Note: the PDK is modified. The flow below ran on IHP SG13G2 with a modified .lib file, in which the cells' delays, pin capacitances and power were randomly rescaled. The results are therefore not those of the original IHP SG13G2. The other PDK files (.lef, .gds, wire RC) are unchanged.

===== src/rtl/fetch_sequencer_pkg.sv =====
// Shared definitions for the lab CPU fetch sequencer: widths, opcode fields and FSM encodings.
package fetch_sequencer_pkg;

    localparam int ADDR_W_DEF  = 8;
    localparam int INSTR_W_DEF = 8;

    // Opcode lives in the top two instruction bits; jumps carry a 6-bit page-local target.
    localparam int OP_HI  = 7;
    localparam int OP_LO  = 6;
    localparam int TGT_W  = 6;
    localparam logic [1:0] OP_JUMP = 2'b11;

    typedef enum logic [1:0] {
        ST_IDLE  = 2'b00,
        ST_FETCH = 2'b01,
        ST_HALT  = 2'b10
    } state_t;

    function automatic logic is_jump_op(input logic [1:0] opcode);
        return opcode == OP_JUMP;
    endfunction

endpackage


===== src/rtl/fetch_sequencer_pc_next.sv =====
// Combinational next-pc selection: redirect, local jump or increment, plus end-of-program detect.
module fetch_pc_next
    import fetch_sequencer_pkg::*;
#(
    parameter int ADDR_W   = ADDR_W_DEF,
    parameter int INSTR_W  = INSTR_W_DEF,
    parameter int PROG_LEN = 32
) (
    input  logic [ADDR_W-1:0]  pc,
    input  logic [INSTR_W-1:0] imem_instr,
    input  logic               redirect_valid,
    input  logic [ADDR_W-1:0]  redirect_pc,
    output logic [ADDR_W-1:0]  next_pc,
    output logic               hit_end
);

    // One extra bit so that PROG_LEN == 2**ADDR_W can never match a wrapped pc.
    localparam logic [ADDR_W:0] END_PC = (ADDR_W+1)'(PROG_LEN);

    logic              is_jump;
    logic [ADDR_W-1:0] inc_pc;
    logic [ADDR_W-1:0] jump_pc;

    assign is_jump = is_jump_op(imem_instr[OP_HI:OP_LO]);
    assign inc_pc  = pc + ADDR_W'(1);

    // Jump keeps the current page bits and replaces the low field with the target.
    for (genvar gi = 0; gi < ADDR_W; gi++) begin : g_jump_bits
        if (gi < TGT_W) begin : g_tgt
            assign jump_pc[gi] = imem_instr[gi];
        end else begin : g_page
            assign jump_pc[gi] = pc[gi];
        end
    end

    always_comb begin
        next_pc = inc_pc;
        if (redirect_valid) begin
            next_pc = redirect_pc;
        end else if (is_jump) begin
            next_pc = jump_pc;
        end
    end

    assign hit_end = !redirect_valid && !is_jump && ({1'b0, inc_pc} == END_PC);

endmodule


===== src/rtl/fetch_sequencer.sv =====
// Program counter and fetch controller with a single valid/ready output slot.
// Optional FETCH_SINGLE_STEP_EN adds a step input gating each load.
module fetch_sequencer
    import fetch_sequencer_pkg::*;
#(
    parameter int ADDR_W   = ADDR_W_DEF,
    parameter int INSTR_W  = INSTR_W_DEF,
    parameter int PROG_LEN = 32
) (
    input  logic               clk,
    input  logic               reset,
`ifdef FETCH_SINGLE_STEP_EN
    input  logic               step,
`endif
    input  logic               start,
    output logic [ADDR_W-1:0]  imem_addr,
    input  logic [INSTR_W-1:0] imem_instr,
    output logic [INSTR_W-1:0] instr_out,
    output logic [ADDR_W-1:0]  instr_pc,
    output logic               instr_valid,
    input  logic               instr_ready,
    input  logic               redirect_valid,
    input  logic [ADDR_W-1:0]  redirect_pc,
    output logic               halted
);

    state_t             state_reg;
    logic [ADDR_W-1:0]  pc_reg;
    logic [INSTR_W-1:0] instr_out_reg;
    logic [ADDR_W-1:0]  instr_pc_reg;
    logic               instr_valid_reg;
    logic               halted_reg;

    logic [ADDR_W-1:0]  pc_next;
    logic               hit_end;
    logic               slot_free;
    logic               step_ok;
    logic               do_load;

`ifdef FETCH_SINGLE_STEP_EN
    assign step_ok = step;
`else
    assign step_ok = 1'b1;
`endif

    fetch_pc_next #(
        .ADDR_W   (ADDR_W),
        .INSTR_W  (INSTR_W),
        .PROG_LEN (PROG_LEN)
    ) u_pc_next (
        .pc             (pc_reg),
        .imem_instr     (imem_instr),
        .redirect_valid (redirect_valid),
        .redirect_pc    (redirect_pc),
        .next_pc        (pc_next),
        .hit_end        (hit_end)
    );

    assign slot_free = !instr_valid_reg || instr_ready;
    assign do_load   = (state_reg == ST_FETCH) && slot_free && step_ok;

    always_ff @(posedge clk) begin
        if (reset) begin
            state_reg       <= ST_IDLE;
            pc_reg          <= '0;
            instr_out_reg   <= '0;
            instr_pc_reg    <= '0;
            instr_valid_reg <= 1'b0;
            halted_reg      <= 1'b0;
        end else begin
            case (state_reg)
                ST_IDLE: begin
                    if (start) begin
                        state_reg <= ST_FETCH;
                    end
                end
                default: begin
                    // Redirect flushes the slot even if decode is taking it this cycle.
                    if (redirect_valid) begin
                        pc_reg          <= pc_next;
                        instr_valid_reg <= 1'b0;
                        state_reg       <= ST_FETCH;
                        halted_reg      <= 1'b0;
                    end else if (do_load) begin
                        instr_out_reg   <= imem_instr;
                        instr_pc_reg    <= pc_reg;
                        instr_valid_reg <= 1'b1;
                        pc_reg          <= pc_next;
                        if (hit_end) begin
                            state_reg  <= ST_HALT;
                            halted_reg <= 1'b1;
                        end
                    end else if (instr_valid_reg && instr_ready) begin
                        instr_valid_reg <= 1'b0;
                    end
                end
            endcase
        end
    end

    assign imem_addr   = pc_reg;
    assign instr_out   = instr_out_reg;
    assign instr_pc    = instr_pc_reg;
    assign instr_valid = instr_valid_reg;
    assign halted      = halted_reg;

endmodule


===== config.mk =====
export PLATFORM = ihp-sg13g2
export DESIGN_NAME = fetch_sequencer
export DESIGN_NICKNAME = d
export VERILOG_FILES = /design/src/rtl/fetch_sequencer_pkg.sv /design/src/rtl/fetch_sequencer_pc_next.sv /design/src/rtl/fetch_sequencer.sv
export SDC_FILE = /design/constraint.sdc
export NUM_CORES = 1
export LEC_CHECK = 0
export ABC_AREA = 1
export BUFFER_PORTS_ARGS = -buffer_cell sg13g2_buf_4
export CAP_MARGIN = 10
export CORE_MARGIN = 20
export CORE_UTILIZATION = 56
export CTS_BUF_LIST = sg13g2_buf_16
export CTS_CLUSTER_SIZE = 8
export DETAILED_ROUTE_END_ITERATION = 10
export LIB_FILES = /design/modified/sg13g2_stdcell_typ_1p20V_25C.lib
export PLACE_DENSITY = 0.85
export SYNTH_ARGS = -nofsm -noshare
export SYNTH_HDL_FRONTEND = slang
export SYNTH_HIERARCHICAL = 1
export SYNTH_SLANG_ARGS = --single-unit

===== constraint.sdc =====
create_clock -name clk -period 3.7 [get_ports clk]
set_input_delay 0.925 -clock clk [delete_from_list [all_inputs] [get_ports clk]]
set_output_delay 0.925 -clock clk [all_outputs]
set_load 0.005 [all_outputs]

===== ihp-sg13g2_excerpts/config.mk =====
# From ihp-sg13g2/config.mk (excerpt)
# A value set with ?= is a default, which the design's own settings replace.
export DONT_USE_CELLS += \
sg13g2_lgcp_1 \
sg13g2_sighold \
sg13g2_slgcp_1 \
sg13g2_dfrbp_2
export IO_PLACER_V ?= Metal2
export IO_PLACER_H ?= Metal3
export CORE_MARGIN ?= 17.5
export PLACE_DENSITY ?= 0.65
export MIN_ROUTING_LAYER    ?= Metal2
export MAX_ROUTING_LAYER    ?= Metal5

===== ihp-sg13g2_excerpts/tech.lef =====
# From ihp-sg13g2/lef/sg13g2_tech.lef (excerpt)
LAYER Metal1
  TYPE ROUTING ;
  DIRECTION HORIZONTAL ;
  PITCH 0.42 ;
  WIDTH 0.16 ;
END Metal1
LAYER Metal2
  TYPE ROUTING ;
  DIRECTION VERTICAL ;
  PITCH 0.48 ;
  WIDTH 0.20 ;
END Metal2
LAYER Metal3
  TYPE ROUTING ;
  DIRECTION HORIZONTAL ;
  PITCH 0.42 ;
  WIDTH 0.20 ;
END Metal3
LAYER Metal4
  TYPE ROUTING ;
  DIRECTION VERTICAL ;
  PITCH 0.48 ;
  WIDTH 0.20 ;
END Metal4
LAYER Metal5
  TYPE ROUTING ;
  DIRECTION HORIZONTAL ;
  PITCH 0.42 ;
  WIDTH 0.20 ;
END Metal5
# From ihp-sg13g2/lef/sg13g2_stdcell.lef (excerpt)
SITE CoreSite
  CLASS CORE ;
  SIZE 0.48 BY 3.78 ;
END CoreSite

===== ihp-sg13g2_excerpts/setRC.tcl =====
# From ihp-sg13g2/setRC.tcl (excerpt)
# kohm/um and pF/um, for estimates until the routed wires are extracted.
set_layer_rc -layer Metal2 -resistance 2.53519E-03 -capacitance 1.69121E-04
set_layer_rc -layer Metal3 -resistance 1.54329E-03 -capacitance 1.82832E-04
set_layer_rc -layer Metal4 -resistance 6.31424E-04 -capacitance 1.66454E-04
set_layer_rc -layer Metal5 -resistance 6.84051E-04 -capacitance 8.57431E-05
set_wire_rc -signal -resistance 2.07259E-03 -capacitance 1.73072E-04
set_wire_rc -clock -resistance 2.48603E-03 -capacitance 1.44812E-04

===== ihp-sg13g2_excerpts/modified/cells.lib =====
/* modified .lib (not the original values) */
/* An excerpt, not the whole library; the values are the modified ones that the flow read. It holds,
   for a selection of cell families, the type with the most instances after synthesis of run 1. Some
   cells of the worst setup path after layout of run 1 are included. Delay tables are given for some
   arcs of that path, cut to the rows and columns near its slews and loads. Further tables are
   examples, with their first few index points only. Other cells, attributes and tables are omitted.
   */
/* /design/modified/sg13g2_stdcell_typ_1p20V_25C.lib (modified) */
library (sg13g2_stdcell_typ_1p20V_25C) {
  delay_model : table_lookup;
  capacitive_load_unit (1,pf);
  leakage_power_unit : "1pW";
  time_unit : "1ns";
  voltage_unit : "1V";
  input_threshold_pct_fall : 50;
  input_threshold_pct_rise : 50;
  nom_voltage : 1.2;
  output_threshold_pct_fall : 50;
  output_threshold_pct_rise : 50;
  slew_lower_threshold_pct_fall : 20;
  slew_lower_threshold_pct_rise : 20;
  slew_upper_threshold_pct_fall : 80;
  slew_upper_threshold_pct_rise : 80;
  power_lut_template (POWER_7x7ds1) {
    variable_1 : input_transition_time;
    variable_2 : total_output_net_capacitance;
  }
  lu_table_template (TIMING_DELAY_7x7ds1) {
    variable_1 : input_net_transition;
    variable_2 : total_output_net_capacitance;
  }
  power_lut_template (passive_POWER_7x1ds1) {
    variable_1 : input_transition_time;
  }
  cell (sg13g2_a21oi_1) {
    area : 9.072;
    cell_leakage_power : 69.831;
    pin (Y) {
      direction : "output";
      function : "!((A1*A2)+B1)";
      max_capacitance : 0.3;
      timing () {
        related_pin : "A2";
        timing_sense : negative_unate;
        timing_type : combinational;
        cell_rise (TIMING_DELAY_7x7ds1) {
          index_1 ("0.174, 0.3294, 0.6408");
          index_2 ("0.001, 0.0234");
          values ( \
            "0.116158, 0.287072", \
            "0.141938, 0.344006", \
            "0.173535, 0.435425" \
          );
        }
      }
      internal_power () {
        related_pin : "B1";
        rise_power (POWER_7x7ds1) {
          index_1 ("0.0186, 0.0966, 0.174");
          index_2 ("0.001, 0.0234");
          values ( \
            "0.00187406, 0.00224798", \
            "0.00182439, 0.00204001", \
            "0.00195308, 0.00197604" \
          );
        }
      }
    }
    pin (A1) {
      direction : "input";
      capacitance : 0.00367698;
    }
    pin (A2) {
      direction : "input";
      capacitance : 0.00372038;
    }
    pin (B1) {
      direction : "input";
      capacitance : 0.00351151;
    }
  }
  cell (sg13g2_buf_1) {
    area : 7.2576;
    cell_leakage_power : 73.9124;
    pin (X) {
      direction : "output";
      function : "A";
      max_capacitance : 0.3;
      timing () {
        related_pin : "A";
        timing_sense : positive_unate;
        timing_type : combinational;
        cell_rise (TIMING_DELAY_7x7ds1) {
          index_1 ("0.0186, 0.0966");
          index_2 ("0.001, 0.0234");
          values ( \
            "0.0869766, 0.201801", \
            "0.145205, 0.261149" \
          );
        }
      }
    }
    pin (A) {
      direction : "input";
      capacitance : 0.00230866;
    }
  }
  cell (sg13g2_dfrbpq_1) {
    area : 48.9888;
    cell_leakage_power : 428.833;
    pin (Q) {
      direction : "output";
      function : "IQ";
      max_capacitance : 0.3;
      timing () {
        related_pin : "CLK";
        timing_sense : non_unate;
        timing_type : rising_edge;
        cell_rise (TIMING_DELAY_7x7ds1) {
          index_1 ("0.0186, 0.0966, 0.174");
          index_2 ("0.0234, 0.039, 0.0648");
          values ( \
            "0.436465, 0.521798, 0.663382", \
            "0.511613, 0.597174, 0.738053", \
            "0.561943, 0.647482, 0.788339" \
          );
        }
      }
    }
    pin (CLK) {
      direction : "input";
      capacitance : 0.00329592;
      internal_power () {
        rise_power (passive_POWER_7x1ds1) {
          index_1 ("0.0186, 0.0966, 0.174");
          values ( \
            "0.0141399, 0.0136454, 0.0136792" \
          );
        }
      }
    }
    pin (D) {
      direction : "input";
      capacitance : 0.00168935;
    }
    pin (RESET_B) {
      direction : "input";
      capacitance : 0.00605313;
    }
    ff (IQ,IQN) {
      clear : "RESET_B'";
      clocked_on : "CLK";
      next_state : "D";
    }
  }
  cell (sg13g2_inv_1) {
    area : 5.4432;
    cell_leakage_power : 49.1425;
    pin (Y) {
      direction : "output";
      function : "!(A)";
      max_capacitance : 0.3;
      timing () {
        related_pin : "A";
        timing_sense : negative_unate;
        timing_type : combinational;
        cell_rise (TIMING_DELAY_7x7ds1) {
          index_1 ("0.0966, 0.174");
          index_2 ("0.001, 0.0234, 0.039");
          values ( \
            "0.0517834, 0.165593, 0.224045", \
            "0.0642971, 0.209339, 0.274608" \
          );
        }
      }
    }
    pin (A) {
      direction : "input";
      capacitance : 0.00349829;
    }
  }
  cell (sg13g2_nand2_1) {
    area : 7.2576;
    cell_leakage_power : 47.1224;
    pin (Y) {
      direction : "output";
      function : "!(A*B)";
      max_capacitance : 0.3;
      internal_power () {
        related_pin : "B";
        rise_power (POWER_7x7ds1) {
          index_1 ("0.0186, 0.0966");
          index_2 ("0.001, 0.0234, 0.039");
          values ( \
            "0.00257032, 0.00276473, 0.00273221", \
            "0.00236931, 0.00258536, 0.0025922" \
          );
        }
      }
    }
    pin (A) {
      direction : "input";
      capacitance : 0.0034054;
    }
    pin (B) {
      direction : "input";
      capacitance : 0.00351418;
    }
  }
  cell (sg13g2_nand4_1) {
    area : 10.8864;
    pin (Y) {
      direction : "output";
      function : "!(A*B*C*D)";
      max_capacitance : 0.3;
      timing () {
        related_pin : "D";
        timing_sense : negative_unate;
        timing_type : combinational;
        cell_fall (TIMING_DELAY_7x7ds1) {
          index_1 ("0.0186, 0.0966");
          index_2 ("0.001, 0.0234, 0.039");
          values ( \
            "0.105355, 0.33133, 0.486968", \
            "0.138168, 0.368281, 0.524377" \
          );
        }
      }
    }
    pin (A) {
      direction : "input";
      capacitance : 0.00338782;
    }
    pin (B) {
      direction : "input";
      capacitance : 0.0035522;
    }
    pin (C) {
      direction : "input";
      capacitance : 0.0035743;
    }
    pin (D) {
      direction : "input";
      capacitance : 0.00353922;
    }
  }
  cell (sg13g2_nor2_2) {
    area : 10.8864;
    cell_leakage_power : 112.785;
    pin (Y) {
      direction : "output";
      function : "!(A+B)";
      max_capacitance : 0.3;
    }
    pin (A) {
      direction : "input";
      capacitance : 0.00626759;
    }
    pin (B) {
      direction : "input";
      capacitance : 0.00605267;
    }
  }
  cell (sg13g2_nor4_1) {
    area : 10.8864;
    pin (Y) {
      direction : "output";
      function : "!(A+B+C+D)";
      max_capacitance : 0.3;
      timing () {
        related_pin : "D";
        timing_sense : negative_unate;
        timing_type : combinational;
        cell_rise (TIMING_DELAY_7x7ds1) {
          index_1 ("0.0966, 0.174");
          index_2 ("0.001, 0.0234, 0.039");
          values ( \
            "0.153185, 0.585856, 0.88068", \
            "0.183579, 0.629219, 0.923794" \
          );
        }
      }
    }
    pin (A) {
      direction : "input";
      capacitance : 0.00322569;
    }
    pin (B) {
      direction : "input";
      capacitance : 0.00324324;
    }
    pin (C) {
      direction : "input";
      capacitance : 0.00321012;
    }
    pin (D) {
      direction : "input";
      capacitance : 0.0030592;
    }
  }
  cell (sg13g2_o21ai_1) {
    area : 9.072;
    cell_leakage_power : 141.837;
    pin (Y) {
      direction : "output";
      function : "!((A1+A2)*B1)";
      max_capacitance : 0.3;
      timing () {
        related_pin : "A1";
        timing_sense : negative_unate;
        timing_type : combinational;
        cell_rise (TIMING_DELAY_7x7ds1) {
          index_1 ("0.0186, 0.0966");
          index_2 ("0.001, 0.0234");
          values ( \
            "0.0915729, 0.306369", \
            "0.130627, 0.350764" \
          );
        }
      }
    }
    pin (A1) {
      direction : "input";
      capacitance : 0.00357384;
    }
    pin (A2) {
      direction : "input";
      capacitance : 0.00354104;
    }
    pin (B1) {
      direction : "input";
      capacitance : 0.00340221;
    }
  }
  cell (sg13g2_or2_2) {
    area : 10.8864;
    cell_leakage_power : 89.1031;
    pin (X) {
      direction : "output";
      function : "(A+B)";
      max_capacitance : 0.6;
      timing () {
        related_pin : "A";
        timing_sense : positive_unate;
        timing_type : combinational;
        cell_rise (TIMING_DELAY_7x7ds1) {
          index_1 ("0.0186, 0.0966, 0.174");
          index_2 ("0.001, 0.0468");
          values ( \
            "0.0945399, 0.196226", \
            "0.153533, 0.25631", \
            "0.193833, 0.299653" \
          );
        }
      }
    }
    pin (A) {
      direction : "input";
      capacitance : 0.00250521;
    }
    pin (B) {
      direction : "input";
      capacitance : 0.0023293;
    }
  }
  cell (sg13g2_tiehi) {
    area : 7.2576;
    cell_leakage_power : 35.4203;
    pin (L_HI) {
      direction : "output";
      function : "1";
    }
  }
}

Results with the modified .lib:
## Word level (Yosys, flattened, before mapping)

Index checks and enable logic that the tools add are counted.

- Register bits: 28
- Bits in latches: 0
- RAM bits: 0
- Memory bits (read-only): 0
- Output and inout bits: 26
- Memories: 0

- Add/sub/neg operators: 1
- Multiply operators: 0
- Div/mod/pow operators: 0
- Magnitude comparators: 0
- Equality and inequality tests: 4
- Shifts and indexed selects: 0
- Mux-type cells: 15
- Bitwise gates (word level): 2
- Reductions and logical operators: 19

Operator list:

| cell | number |
|---|---|
| $mux W8 | 4 |
| $mux W2 | 5 |
| $reduce_and A3 Y1 | 3 |
| $reduce_bool A3 Y1 | 3 |
| $add A8 B1 Y8 const B | 1 |
| $eq A8 B6 Y1 const B | 1 |
| $mux W1 | 6 |
| $logic_and A1 B1 Y1 | 4 |
| $reduce_and A2 Y1 | 2 |
| $reduce_bool A2 Y1 | 2 |
| $logic_not A1 Y1 | 3 |
| $eq A2 B1 Y1 const B | 1 |
| $eq A2 B2 Y1 const B | 1 |
| $logic_not A2 Y1 | 1 |
| $ne A2 B2 Y1 const B | 1 |
| $not A1 Y1 | 2 |
| $logic_or A1 B1 Y1 | 1 |

## Longest topological paths before layout

Gate-level depths: netlist of run 1.

- Depth in word-level cells: 8
- Depth in mapped cells: 11

## Hierarchy

Netlist of run 1, hierarchy kept.

Modules (own cells, without submodules):

| module | instances | cells each | area each (µm²) | sequential area each (µm²) |
|---|---|---|---|---|
| fetch_sequencer | 1 | 136 | 2346.0 | 1371.7 |
| fetch_pc_next | 1 | 58 | 487.8 | 0.0 |

## Least setup slack after synthesis of run 1

No wires, ideal clock.

- Path type: input to register
- From: in imem_instr[7]
- To: reg halted_reg (netlist: halted)
- Library setup time: 268 ps
- Arrival time: 1958 ps
- Data required time: 3432 ps
- Setup slack: 1474 ps
- Cell stages on the path: 7
- Path buffers: 0
- Path through: nand2_1 inv_1 a21oi_1 nand3_1 inv_1 nand4_1 a21oi_1

- Longest elaborated chain between the ends: 6

RTL lines:

| element | line | RTL |
|---|---|---|
| start, declared | fetch_sequencer.sv:17 | `input logic [INSTR_W-1:0] imem_instr,` |
| $eq A2 B2 Y1 | fetch_sequencer_pkg.sv:20 | `return opcode == OP_JUMP;` |
| $logic_not A1 Y1 | fetch_sequencer_pc_next.sv:45 | `assign hit_end = !redirect_valid && !is_jump && ({1'b0, inc_pc} == END_PC);` |
| $logic_and A1 B1 Y1 (2 in a row) | fetch_sequencer_pc_next.sv:45 |  |
| via hit_end | fetch_sequencer.sv:35 | `logic hit_end;` |
| $reduce_bool A2 Y1 (no line) | - |  |
| $reduce_and A3 Y1 (no line) | - |  |
| end signal, assigned | fetch_sequencer.sv:69 | `halted_reg <= 1'b0;` |
| end signal, assigned | fetch_sequencer.sv:83 | `halted_reg <= 1'b0;` |
| end signal, assigned | fetch_sequencer.sv:91 | `halted_reg <= 1'b1;` |
| end, declared | fetch_sequencer.sv:32 | `logic halted_reg;` |

The timed path passes the listed nets, and every way through them passes these cells.
A chain may end at the register's enable or synchronous reset.

## Final worst setup path of run 1

- From: reg pc_reg[0] (netlist: imem_addr[0])
- To: reg state_reg[1]

- Longest elaborated chain between the ends: 5

RTL lines:

| element | line | RTL |
|---|---|---|
| start, declared | fetch_sequencer.sv:28 | `logic [ADDR_W-1:0] pc_reg;` |
| start signal, assigned | fetch_sequencer.sv:80 | `pc_reg <= pc_next;` |
| start signal, assigned | fetch_sequencer.sv:88 | `pc_reg <= pc_next;` |
| $add A8 B1 Y8 | fetch_sequencer_pc_next.sv:25 | `assign inc_pc = pc + ADDR_W'(1);` |
| $eq A8 B6 Y1 | fetch_sequencer_pc_next.sv:45 |  |
| $logic_and A1 B1 Y1 | fetch_sequencer_pc_next.sv:45 |  |
| via hit_end | fetch_sequencer.sv:35 |  |
| $reduce_bool A3 Y1 (no line) | - |  |
| $reduce_and A3 Y1 (no line) | - |  |
| end signal, assigned | fetch_sequencer.sv:64 | `state_reg <= ST_IDLE;` |
| end signal, assigned | fetch_sequencer.sv:74 | `state_reg <= ST_FETCH;` |
| end signal, assigned | fetch_sequencer.sv:82 | `state_reg <= ST_FETCH;` |
| end, declared | fetch_sequencer.sv:27 | `state_t state_reg;` |

The timed path passes the listed nets, and every way through them passes these cells.

## The excerpt's cells in the synthesized netlist of run 1

Instances and area:

| cell | number | area (µm²) |
|---|---|---|
| a21oi_1 | 40 | 362.9 |
| inv_1 | 31 | 168.7 |
| dfrbpq_1 | 28 | 1371.7 |
| nand2_1 | 25 | 181.4 |
| o21ai_1 | 16 | 145.2 |
| buf_1 | 4 | 29.0 |
| nand4_1 | 2 | 21.8 |
| nor2_2 | 2 | 21.8 |
| nor4_1 | 1 | 10.9 |
| or2_2 | 1 | 10.9 |
| tiehi | 1 | 7.3 |
| types not in the excerpt (14) | 43 | 502.4 |
| all cells | 194 | 2833.9 |

## Slew, load and delay along the final worst setup path of run 1

Loads are pin plus wire capacitance. Wire resistance can move a delay away from a plain table lookup.

- Path type: register to register
- Clock arrival at the launching flip-flop: 0.2545 ns

Arc by arc:

| cell | arc | edge in and out | wire delay to the input (ns) | input transition (ns) | fanout | load (pF) | cell delay (ns) |
|---|---|---|---|---|---|---|---|
| dfrbpq_1 | CLK to Q | rise to rise | 0.0000 | 0.0427 | 7 | 0.0338 | 0.5165 |
| nand3_1 | A to Y | rise to fall | 0.0002 | 0.2804 | 3 | 0.0172 | 0.3036 |
| nor2b_2 | A to Y | fall to rise | 0.0002 | 0.2565 | 3 | 0.0176 | 0.2251 |
| nand2_2 | A to Y | rise to fall | 0.0002 | 0.1934 | 4 | 0.0234 | 0.1728 |
| nor4_1 | D to Y | fall to rise | 0.0002 | 0.1422 | 1 | 0.0052 | 0.2527 |
| nand3_1 | A to Y | rise to fall | 0.0001 | 0.2549 | 1 | 0.0063 | 0.1794 |
| inv_1 | A to Y | fall to rise | 0.0001 | 0.1391 | 2 | 0.0096 | 0.1086 |
| nand4_1 | D to Y | rise to fall | 0.0001 | 0.0864 | 3 | 0.0178 | 0.3061 |
| a21oi_1 | A2 to Y | fall to rise | 0.0002 | 0.2906 | 1 | 0.0034 | 0.1567 |

- Arrival time: 2.4774 ns
- Data required time: 3.6896 ns
- Setup slack: 1.2122 ns

Results with the modified .lib:
==> flow_metrics.py, run 1 <==
metrics = {
    "timing": {
        "maxSlewViolCount": 0,
        "min_period_ps": 2490,
        "drv_fanout": 0,
        "finalClockSkew_ps": 1.55,
        "hold_slack_ps": 555,
        "worstMarginPinSlew_ps": 327,
        "rsz0062_at_grt": "no",
        "finalHoldViolCount": 0,
        "tns_ps": 0,
        "maxSlewHeadroom_pct": 86.9,
        "finalSetupViolCount": 0,
        "fmax_ghz": 0.402,
        "min_period_over_period_pct": 67.2,
    },
    "floorplanning": {
        "die_area_mm2": 0.0124,
        "start_util_pct": 59.0,
        "die_x_um": 111,
        "core_area_mm2": 0.00480,
        "num_rows": 18,
        "die_y_um": 111,
        "n_tap_cell": 0,
        "boundaryPins": 47,
    },
    "critical_path": {
        "cp_data_required_time_ps": 3690,
        "crit_top_cell": "nand3_1",
        "critPathArrivalTime_ps": 2480,
        "slowest_delay_ps": 520,
        "path_cells": "nand3_1 > nor2b_2 > nand2_2 > nor4_1 > nand3_1 > inv_1 > nand4_1 > a21oi_1",
        "worstSetupStartpoint": "imem_addr[0]$_SDFFE_PP0P_",
        "crit_path_end_kind": "register",
        "critPathSlowestCell": "dfrbpq_1",
        "worstSetupPathType": "register to register",
        "cp_max_fo": 7,
        "startpoint_type": "register",
        "r2r_start": "imem_addr[0]$_SDFFE_PP0P_",
    },
    "synthesis": {
        "yosysMostFrequentCell": "a21oi_1",
        "synthCells": 194,
        "seq_area_frac_synth_pct": 48.4,
        "synthDistinctLibCells": 25,
        "synth.avg_cell_area_um2": 14.6,
        "synthTopCellsByArea": "dfrbpq_1 (48%), a21oi_1 (13%), nand2_1 (6.4%)",
        "synth_ff_type": "dfrbpq_1",
        "syn_area_mm2": 0.00283,
        "synthTopCellsByCount": "a21oi_1 (40), inv_1 (31), dfrbpq_1 (28)",
        "ys_warn_count": 4,
        "synth_seq_cells": 28,
        "synth_largest_area_cell": "dfrbpq_1",
        "synth_top_area_share_pct": 48.4,
    },
    "routing": {
        "via_count": 1500,
        "wl_mm": 5.66,
        "remaining_drc_errors": 0,
        "drt-pass1-iter-count": 4,
        "ant_nets": 0,
        "via_per_inst": 5.43,
        "wire_per_inst_um": 20.5,
        "drtIter0Drc": 68,
    },
    "pwr": {
        "seq_power_share_pct": 57.0,
        "power_density_mw_per_mm2": 259,
        "peakVddDrop_uv": 3040,
        "p_total_mw": 0.997,
        "p_clk_share_pct": 32.6,
        "power_switching_mw": 0.148,
        "p_leak_nw": 60.5,
        "pwr-share-comb_pct": 10.4,
        "sw_frac_of_total_pct": 14.8,
        "intPower_mw": 0.850,
    },
    "clocking": {
        "post_cts.repair.setup_buffers": 0,
        "clock_latency_ps": 250,
        "hold_buffers": 0,
        "cts-root-buf": "buf_16",
        "clock-sinks": 28,
        "htreeDepth": 2,
        "clk_pin_slew_worst_paths_ps": 40,
        "cts_tree": "done",
        "clock_path_buffers": 2,
        "cts_resized": 0,
        "cts_buffers": 5,
    },
    "global_routing": {
        "gr-usage-metal3_pct": 9.40,
        "grt_max_degree": 9,
        "antenna_found_initial": 0,
        "top_usage_layer": "Metal2",
        "grt_pass1_wl_mm": 8.96,
        "grt_overflow_total": 0,
        "grtUsagemetal4_pct": 0,
        "grt_pass1_vias": 1443,
        "track_usage_pct": 6.46,
        "grtUsagemetal2_pct": 17.5,
    },
    "placement": {
        "gp_congestion": 0.512,
        "dpl.hpwl_mm": 4.68,
        "io_buffers": 46,
    },
    "run_status": {
        "status": "completed",
    },
    "final_layout": {
        "drive_gt1_share_pct": 21.4,
        "diodes": 0,
        "num-fill-cells": 204,
        "fin_nets": 299,
        "finish.utilization_pct": 80.2,
        "area_delta_synth_final_pct": 35.9,
    },
    "flow_run": {
        "maxCapViolCount": 0,
    },
    "hold_path": {
        "hp-class": "register to register",
        "worstHoldStart": "instr_out[1]$_SDFFE_PP0P_",
    },
}
-- final cells by class --
cell class	instances	area [µm²]	area share, %
Clock buffer	5	227	5.89
Sequential cell	28	1370	35.6
Timing Repair Buffer	60	769	20.0
Inverter	33	187	4.85
Multi-Input combinational cell	122	1090	28.4
Tie cell	28	203	5.28
-- power by group through the flow --
stage                     combinational (mW)  sequential (mW)  clock, mW
after floorplan                       0.0572            0.573          0
after global placement                 0.102            0.575          0
after detailed placement               0.103            0.576          0
after CTS                              0.104            0.569      0.328
after global routing                   0.114            0.571      0.338
final                                  0.104            0.569      0.325
-- placed cells by master (no fill, tap or decap), drive strengths merged --
cell,synthesis,routed
buf,10,65
a21oi,40,40
inv,33,33
dfrbpq,28,28
tiehi,1,28
nand2,27,27
nand3,17,17
o21ai,16,16
nand2b,6,6
a22oi,6,6
nor2,3,3
nand4,2,2
or2,2,2
nand3b,1,1
nor2b,1,1
nor4,1,1
-- final timing paths --
kind                                     to  slack (ps)  cells past startpoint
setup reg to reg  state_reg[1]$_SDFFE_PP0P_        1210                      8
hold reg to reg   instr_out[1]$_SDFFE_PP0P_         550                      2
setup / recovery  state_reg[1]$_SDFFE_PP0P_        1210                      8
hold / removal    instr_out[1]$_SDFFE_PP0P_         550                      2
-- kinds of logic (layout without fill, tap and decap cells) --
family,count (synthesis),after routing,synth area share [%]
AOI/OAI and AO/OA,62,62,20.2
buffers and inverters,43,98,12.8
DFF,28,28,48.4
other,1,28,0.256
and+or+nand+nor,60,60,18.3
-- stage by stage --
| stage | instance area, µm² | instances | worst slack, ps |
|---|---|---|---|
| global route | 3850 | 276 | 1050 |
| detailed placement | 3620 | 271 | 972 |
| global placement | 3620 | 271 | 1070 |
| finish | 3850 | 276 | 1210 |
| floorplan | 3030 | 221 | 1470 |
| CTS | 3850 | 276 | 1250 |
-- critical path: cells and delay by family (launching register included) --
family | cells | cell delay, ps
DFF | 1 | 520
buffers and inverters | 1 | 110
AOI/OAI and AO/OA | 1 | 160
and+or+nand+nor | 6 | 1440
-- layer usage --
| layer | wire [µm] | part of all wire [%] |
|---|---|---|
| Metal5 | 0 | 0 |
| Metal4 | 93 | 1.6 |
| Metal3 | 2430 | 43 |
| Metal2 | 3130 | 55 |
No activity file was read; power rests on OpenSTA's default activity.
==> run 2: changes to the inputs <==
- ABC_AREA: 1 -> 0
- CORE_ASPECT_RATIO: default -> 0.75
- CORE_UTILIZATION: 56 -> 53
- PLACE_DENSITY: 0.85 -> 0.81
- clock period: 3.7 -> 2.6 ns (I/O delays scaled with it)
Results with the modified .lib:
==> run 2 against run 1 <==
Core utilization shrank 1.3 points. Largest cell class is now multi-input combinational cells. Combinational power is 30% higher. Maximum frequency rose by 16%. Hold slack improved by 37 ps.
==> flow_metrics.py, run 2 <==
metrics = {
    "run_status": {
        "status": "completed",
    },
    "timing": {
        "maxSlewHeadroom_pct": 77.4,
        "min_period_over_period_pct": 82.8,
        "finalSetupViolCount": 0,
        "tns_ps": 0,
        "worstMarginPinSlew_ps": 568,
        "drv_fanout": 0,
        "finalClockSkew_ps": 1.83,
        "finalHoldViolCount": 0,
        "rsz0062_at_grt": "no",
        "maxSlewViolCount": 0,
        "worst_slack_ps": 447,
        "min_period_ps": 2150,
        "fmax_ghz": 0.464,
    },
    "final_layout": {
        "stdcell_area_mm2": 0.00408,
        "drive_gt1_share_pct": 26.3,
        "num-fill-cells": 230,
        "fin_nets": 274,
        "area_delta_synth_final_pct": 39.6,
        "final_common_cell": "buf_4",
        "seqCellArea_mm2": 0.00137,
        "final_cell_mix": "buf_4 (46), nor2b_1 (42), dfrbpq_1 (28), tiehi (28), mux2_1 (18)",
        "diodes": 0,
        "multi_input_area_mm2": 0.00142,
    },
    "synthesis": {
        "synthTopCellsByArea": "dfrbpq_1 (47%), nor2b_1 (13%), mux2_1 (11%)",
        "yosysMostFrequentCell": "nor2b_1",
        "synth_ff_type": "dfrbpq_1",
        "synthCells": 166,
        "ys_warn_count": 4,
        "synth_top_area_share_pct": 47.0,
        "syn_area_mm2": 0.00292,
        "synthDistinctLibCells": 30,
        "synthTopCellsByCount": "nor2b_1 (42), dfrbpq_1 (28), mux2_1 (18)",
        "synth_seq_cells": 28,
        "seq_area_frac_synth_pct": 47.0,
        "synth.avg_cell_area_um2": 17.6,
        "synth_largest_area_cell": "dfrbpq_1",
    },
    "placement": {
        "post_dp_cell_area_mm2": 0.00385,
        "io_buffers": 46,
        "dp_slack_ps": 295,
        "gp_congestion": 0.515,
        "dpl.hpwl_mm": 4.93,
    },
    "routing": {
        "remaining_drc_errors": 0,
        "via_count": 1377,
        "drt-pass1-iter-count": 4,
        "via_per_inst": 5.49,
        "ant_nets": 0,
        "wire_per_inst_um": 24.4,
        "drtIter0Drc": 60,
        "wl_mm": 6.13,
    },
    "critical_path": {
        "critPathSlowestCell": "and4_2",
        "critPathArrivalTime_ps": 2140,
        "worstSetupPathType": "register to register",
        "startpoint_type": "register",
        "critPathBufInv": 1,
        "cp_top_family": "simple AND/OR/NAND/NOR gates",
        "slowest_delay_ps": 510,
        "path_cells": "and4_2 > and4_1 > inv_1 > or4_2 > a21oi_1",
        "cp_max_fo": 6,
        "crit_path_end_kind": "register",
        "cp_data_required_time_ps": 2590,
    },
    "floorplanning": {
        "die_y_um": 104,
        "boundaryPins": 47,
        "n_tap_cell": 0,
        "num_rows": 16,
        "start_util_pct": 56.5,
        "die_x_um": 126,
        "core_area_mm2": 0.00517,
        "die_area_mm2": 0.0131,
    },
    "pwr": {
        "intPower_mw": 1.19,
        "p_clk_share_pct": 33.7,
        "pwr-share-comb_pct": 9.8,
        "p_leak_nw": 66.3,
        "sw_frac_of_total_pct": 13.6,
        "peakVddDrop_uv": 4430,
        "power_switching_mw": 0.188,
        "power_density_mw_per_mm2": 338,
        "seq_power_share_pct": 56.5,
    },
    "clocking": {
        "post_cts.repair.setup_buffers": 0,
        "cts_resized": 0,
        "cts_tree": "done",
        "htreeDepth": 2,
        "clock-sinks": 28,
        "clock_path_buffers": 2,
        "cts-root-buf": "buf_16",
        "clock_latency_ps": 260,
        "clk_pin_slew_worst_paths_ps": 40,
        "hold_buffers": 0,
        "cts_buffers": 5,
    },
    "global_routing": {
        "grt_overflow_total": 0,
        "grt_pass1_wl_mm": 9.77,
        "antenna_found_initial": 0,
        "grt_max_degree": 9,
        "grt_pass1_vias": 1481,
        "track_usage_pct": 6.67,
    },
    "hold_path": {
        "hp-class": "register to register",
    },
    "flow_run": {
        "maxCapViolCount": 0,
    },
}
==> run 2: cell types whose count changed in the layout (fill, tap and decap cells not counted), sizes merged, moves of 3 or more <==
cell    change
nor2b      +41
a21oi      -34
inv        -26
mux2       +25
nand2      -20
nand3      -14
o21ai       -6
a22oi       -5
a221oi      +4
nand2b      -4
xor2        +4
nor3        +3
==> run 2: metrics by stage <==
| step | power, mW | instances | hold WS (ps) | util (%) |
|---|---|---|---|---|
| final | 1.38 | 251 | 592 | 78.9 |
| after global routing | 1.41 | 251 | 620 | 78.9 |
| after CTS | 1.39 | 251 | 600 | 78.9 |
| after detailed placement | 0.924 | 246 | 575 | 74.5 |
| after global placement | 0.921 | 246 | 576 | 74.5 |
| after floorplan | 0.859 | 193 | 546 | - |
==> run 2: routing by layer <==
layer	vias to the layer above	wire, µm	share of wire [%]	GRT usage [%]
Metal1	730	-	-	-
Metal2	624	3520	57	18.2
Metal3	23	2520	41	9.63
Metal4	0	96	1.6	0
Metal5	-	0	0	0
==> run 2: cells by family after synthesis <==
kind of cell           after synthesis  share of synthesized area [%]
AO/OA/AOI/OAI                       23                           8.20
XOR/XNOR                             6                           2.98
buffers and inverters               16                           4.16
flip-flops                          28                           47.0
multiplexers                        25                           16.0
other                                1                          0.248
AND/OR/NAND/NOR                     67                           21.5
==> run 2: worst min-delay path, delay by kind of cell (launching register included) <==
kind            cells  cell delay (ps)
flops               1              370
compound gates      2              150
==> run 2: final timing paths <==
| kind | end | slack [ps] | from | depth (start not counted) |
|---|---|---|---|---|
| setup / recovery | state_reg[1]$_SDFFE_PP0P_ | 450 | imem_addr[2]$_SDFFE_PP0P_ | 5 |
| hold / removal | halted$_SDFFE_PP0P_ | 590 | halted$_SDFFE_PP0P_ | 2 |
| setup reg to reg | state_reg[1]$_SDFFE_PP0P_ | 450 | imem_addr[2]$_SDFFE_PP0P_ | 5 |
| hold reg to reg | halted$_SDFFE_PP0P_ | 590 | halted$_SDFFE_PP0P_ | 2 |
==> run 2: power by group through the flow <==
stage          Sequential (mW)  Clock (mW)  Combinational, mW
6_report                 0.780       0.465              0.135
5_1_grt                  0.782       0.486              0.146
4_1_cts                  0.780       0.471              0.134
3_5_place_dp             0.791           0              0.133
3_3_place_gp             0.790           0              0.131
2_1_floorplan            0.790           0             0.0691
==> run 2: cell type report <==
type                       count  share of cell area [%]
clock buffer                   5                    5.56
timing repair buffer          62                    20.1
tie                           28                    4.98
inverter                       7                   0.934
sequential                    28                    33.6
multi-input combinational    121                    34.8
==> run 3: changes to the inputs <==
- clock period: 2.6 -> 2.12 ns (I/O delays scaled with it)
Results with the modified .lib:
==> run 3 against run 2 <==
Maximum frequency rose by 9.9%. Combinational power rose by 27%. Critical endpoint is now imem_addr[5]$_SDFFE_PP0P_. Non-clock buffer count rose by 8. Highest routed layer unchanged. First-iteration DRC count rose by 23%. Register-to-register slack got worse by 290 ps. Core utilization rose by 1.3 points. Count of clock-buffer cells in the layout did not move. Critical path depth rose by 2. Cell area rose by 1.6%. Largest power group unchanged.
==> flow_metrics.py, run 3 (synthesis gave the netlist of run 2 again) <==
metrics = {
    "run_status": {
        "status": "completed",
    },
    "routing": {
        "via_per_inst": 5.48,
        "wl_mm": 6.33,
        "wire_per_inst_um": 24.4,
        "drt-pass1-iter-count": 4,
        "ant_nets": 0,
        "drtIter0Drc": 74,
        "remaining_drc_errors": 0,
        "via_count": 1419,
    },
    "placement": {
        "post_dp_cell_area_mm2": 0.00391,
        "io_buffers": 46,
        "gp_congestion": 0.524,
        "dpl.hpwl_mm": 5.12,
    },
    "timing": {
        "min_period_ps": 1960,
        "maxSlewHeadroom_pct": 83.7,
        "tns_ps": 0,
        "finalHoldViolCount": 0,
        "min_period_over_period_pct": 92.4,
        "rsz0062_at_grt": "no",
        "finalClockSkew_ps": 2.49,
        "fmax_ghz": 0.511,
        "drv_fanout": 0,
        "worstMarginPinSlew_ps": 409,
        "maxSlewViolCount": 0,
        "finalSetupViolCount": 0,
        "hold_slack_ps": 637,
    },
    "critical_path": {
        "worstSetupStartpoint": "imem_addr[3]$_SDFFE_PP0P_",
        "startpoint_type": "register",
        "r2r_start": "imem_addr[3]$_SDFFE_PP0P_",
        "worstSetupPathType": "register to register",
        "crit_path_end_kind": "register",
        "cp_max_fo": 4,
        "cp_data_required_time_ps": 2140,
        "critPathArrivalTime_ps": 1980,
    },
    "pwr": {
        "p_clk_share_pct": 33.8,
        "sw_frac_of_total_pct": 13.8,
        "intPower_mw": 1.47,
        "power_switching_mw": 0.235,
        "power_density_mw_per_mm2": 410,
        "p_total_mw": 1.70,
        "pwr-share-comb_pct": 10.1,
        "p_leak_nw": 65.1,
        "seq_power_share_pct": 56.1,
        "peakVddDrop_uv": 3490,
    },
    "final_layout": {
        "drive_gt1_share_pct": 27.0,
        "final_cell_mix": "buf_4 (46), nor2b_1 (42), dfrbpq_1 (28), tiehi (28), mux2_1 (18)",
        "diodes": 0,
        "stdcell_area_mm2": 0.00414,
        "area_delta_synth_final_pct": 41.9,
        "final_common_cell": "buf_4",
        "fin_nets": 282,
    },
    "hold_path": {
        "worstHoldStart": "halted$_SDFFE_PP0P_",
        "hp-class": "register to register",
    },
    "clocking": {
        "clock-sinks": 28,
        "clock_latency_ps": 260,
        "cts_tree": "done",
        "cts-root-buf": "buf_16",
        "clk_pin_slew_worst_paths_ps": 40,
        "cts_buffers": 5,
        "clock_path_buffers": 2,
        "htreeDepth": 2,
    },
    "floorplanning": {
        "die_area_mm2": 0.0131,
        "n_tap_cell": 0,
        "num_rows": 16,
        "die_y_um": 104,
        "boundaryPins": 47,
        "die_x_um": 126,
        "core_area_mm2": 0.00517,
        "start_util_pct": 56.5,
    },
    "global_routing": {
        "grt_pass1_vias": 1488,
        "grt_overflow_total": 0,
        "track_usage_pct": 6.85,
        "antenna_found_initial": 0,
        "grt_max_degree": 9,
        "grt_pass1_wl_mm": 10.0,
    },
    "flow_run": {
        "maxCapViolCount": 0,
    },
}
[run 3: through the flow]
step	worst slack [ps]	utilization [%]	std cells
final	161	80.2	259
after global routing	19.9	80.2	259
after CTS	130	80.0	258
after detailed placement	29.2	75.6	253
after global placement	99.4	75.6	253
after floorplan	144	-	193
[run 3: worst paths after layout]
path,to,cells past startpoint,slack [ps]
min reg2reg,halted$_SDFFE_PP0P_,2,640
max reg2reg,imem_addr[5]$_SDFFE_PP0P_,7,160
max,imem_addr[5]$_SDFFE_PP0P_,7,160
min,halted$_SDFFE_PP0P_,2,640
[run 3: power groups by stage]
stage	clock network (mW)	registers, mW	logic [mW]
4_1_cts	0.579	0.954	0.172
3_5_place_dp	0	0.967	0.170
5_1_grt	0.593	0.956	0.186
2_1_floorplan	0	0.969	0.0848
3_3_place_gp	0	0.966	0.167
6_report	0.574	0.954	0.172
[run 3: area by class of cell]
type	instances	area, µm²
Multi-Input combinational cell	121	1420
Inverter	7	38.1
Sequential cell	28	1370
Fill cell	220	1020
Clock buffer	5	227
Timing Repair Buffer	70	884
Tie cell	28	203
[run 3: critical path: stages, from the launching register on]
cell and delay, ps:
dfrbpq_1 380, and4_2 400, buf_2 230, a21o_1 150, a22oi_1 70, o21ai_1 140, nor2b_1 220, mux2_1 140
[run 3: timing repair]
item | 4_1_cts | 5_1_grt
gates resized for setup | 0 | 0
setup buffers | 0 | 1
hold buffers | 0 | 0
endpoints found under the setup margin | 0 | 1
[run 3: per-layer routing]
layer / part of all wire [%] / vias to the layer above / wire [µm] / track usage, %
Metal5: 0 / - / 0 / 0
Metal4: 2.3 / 0 / 147 / 0
Metal2: 57 / 643 / 3620 / 18.9
Metal1: - / 748 / - / -
Metal3: 40 / 28 / 2560 / 9.72
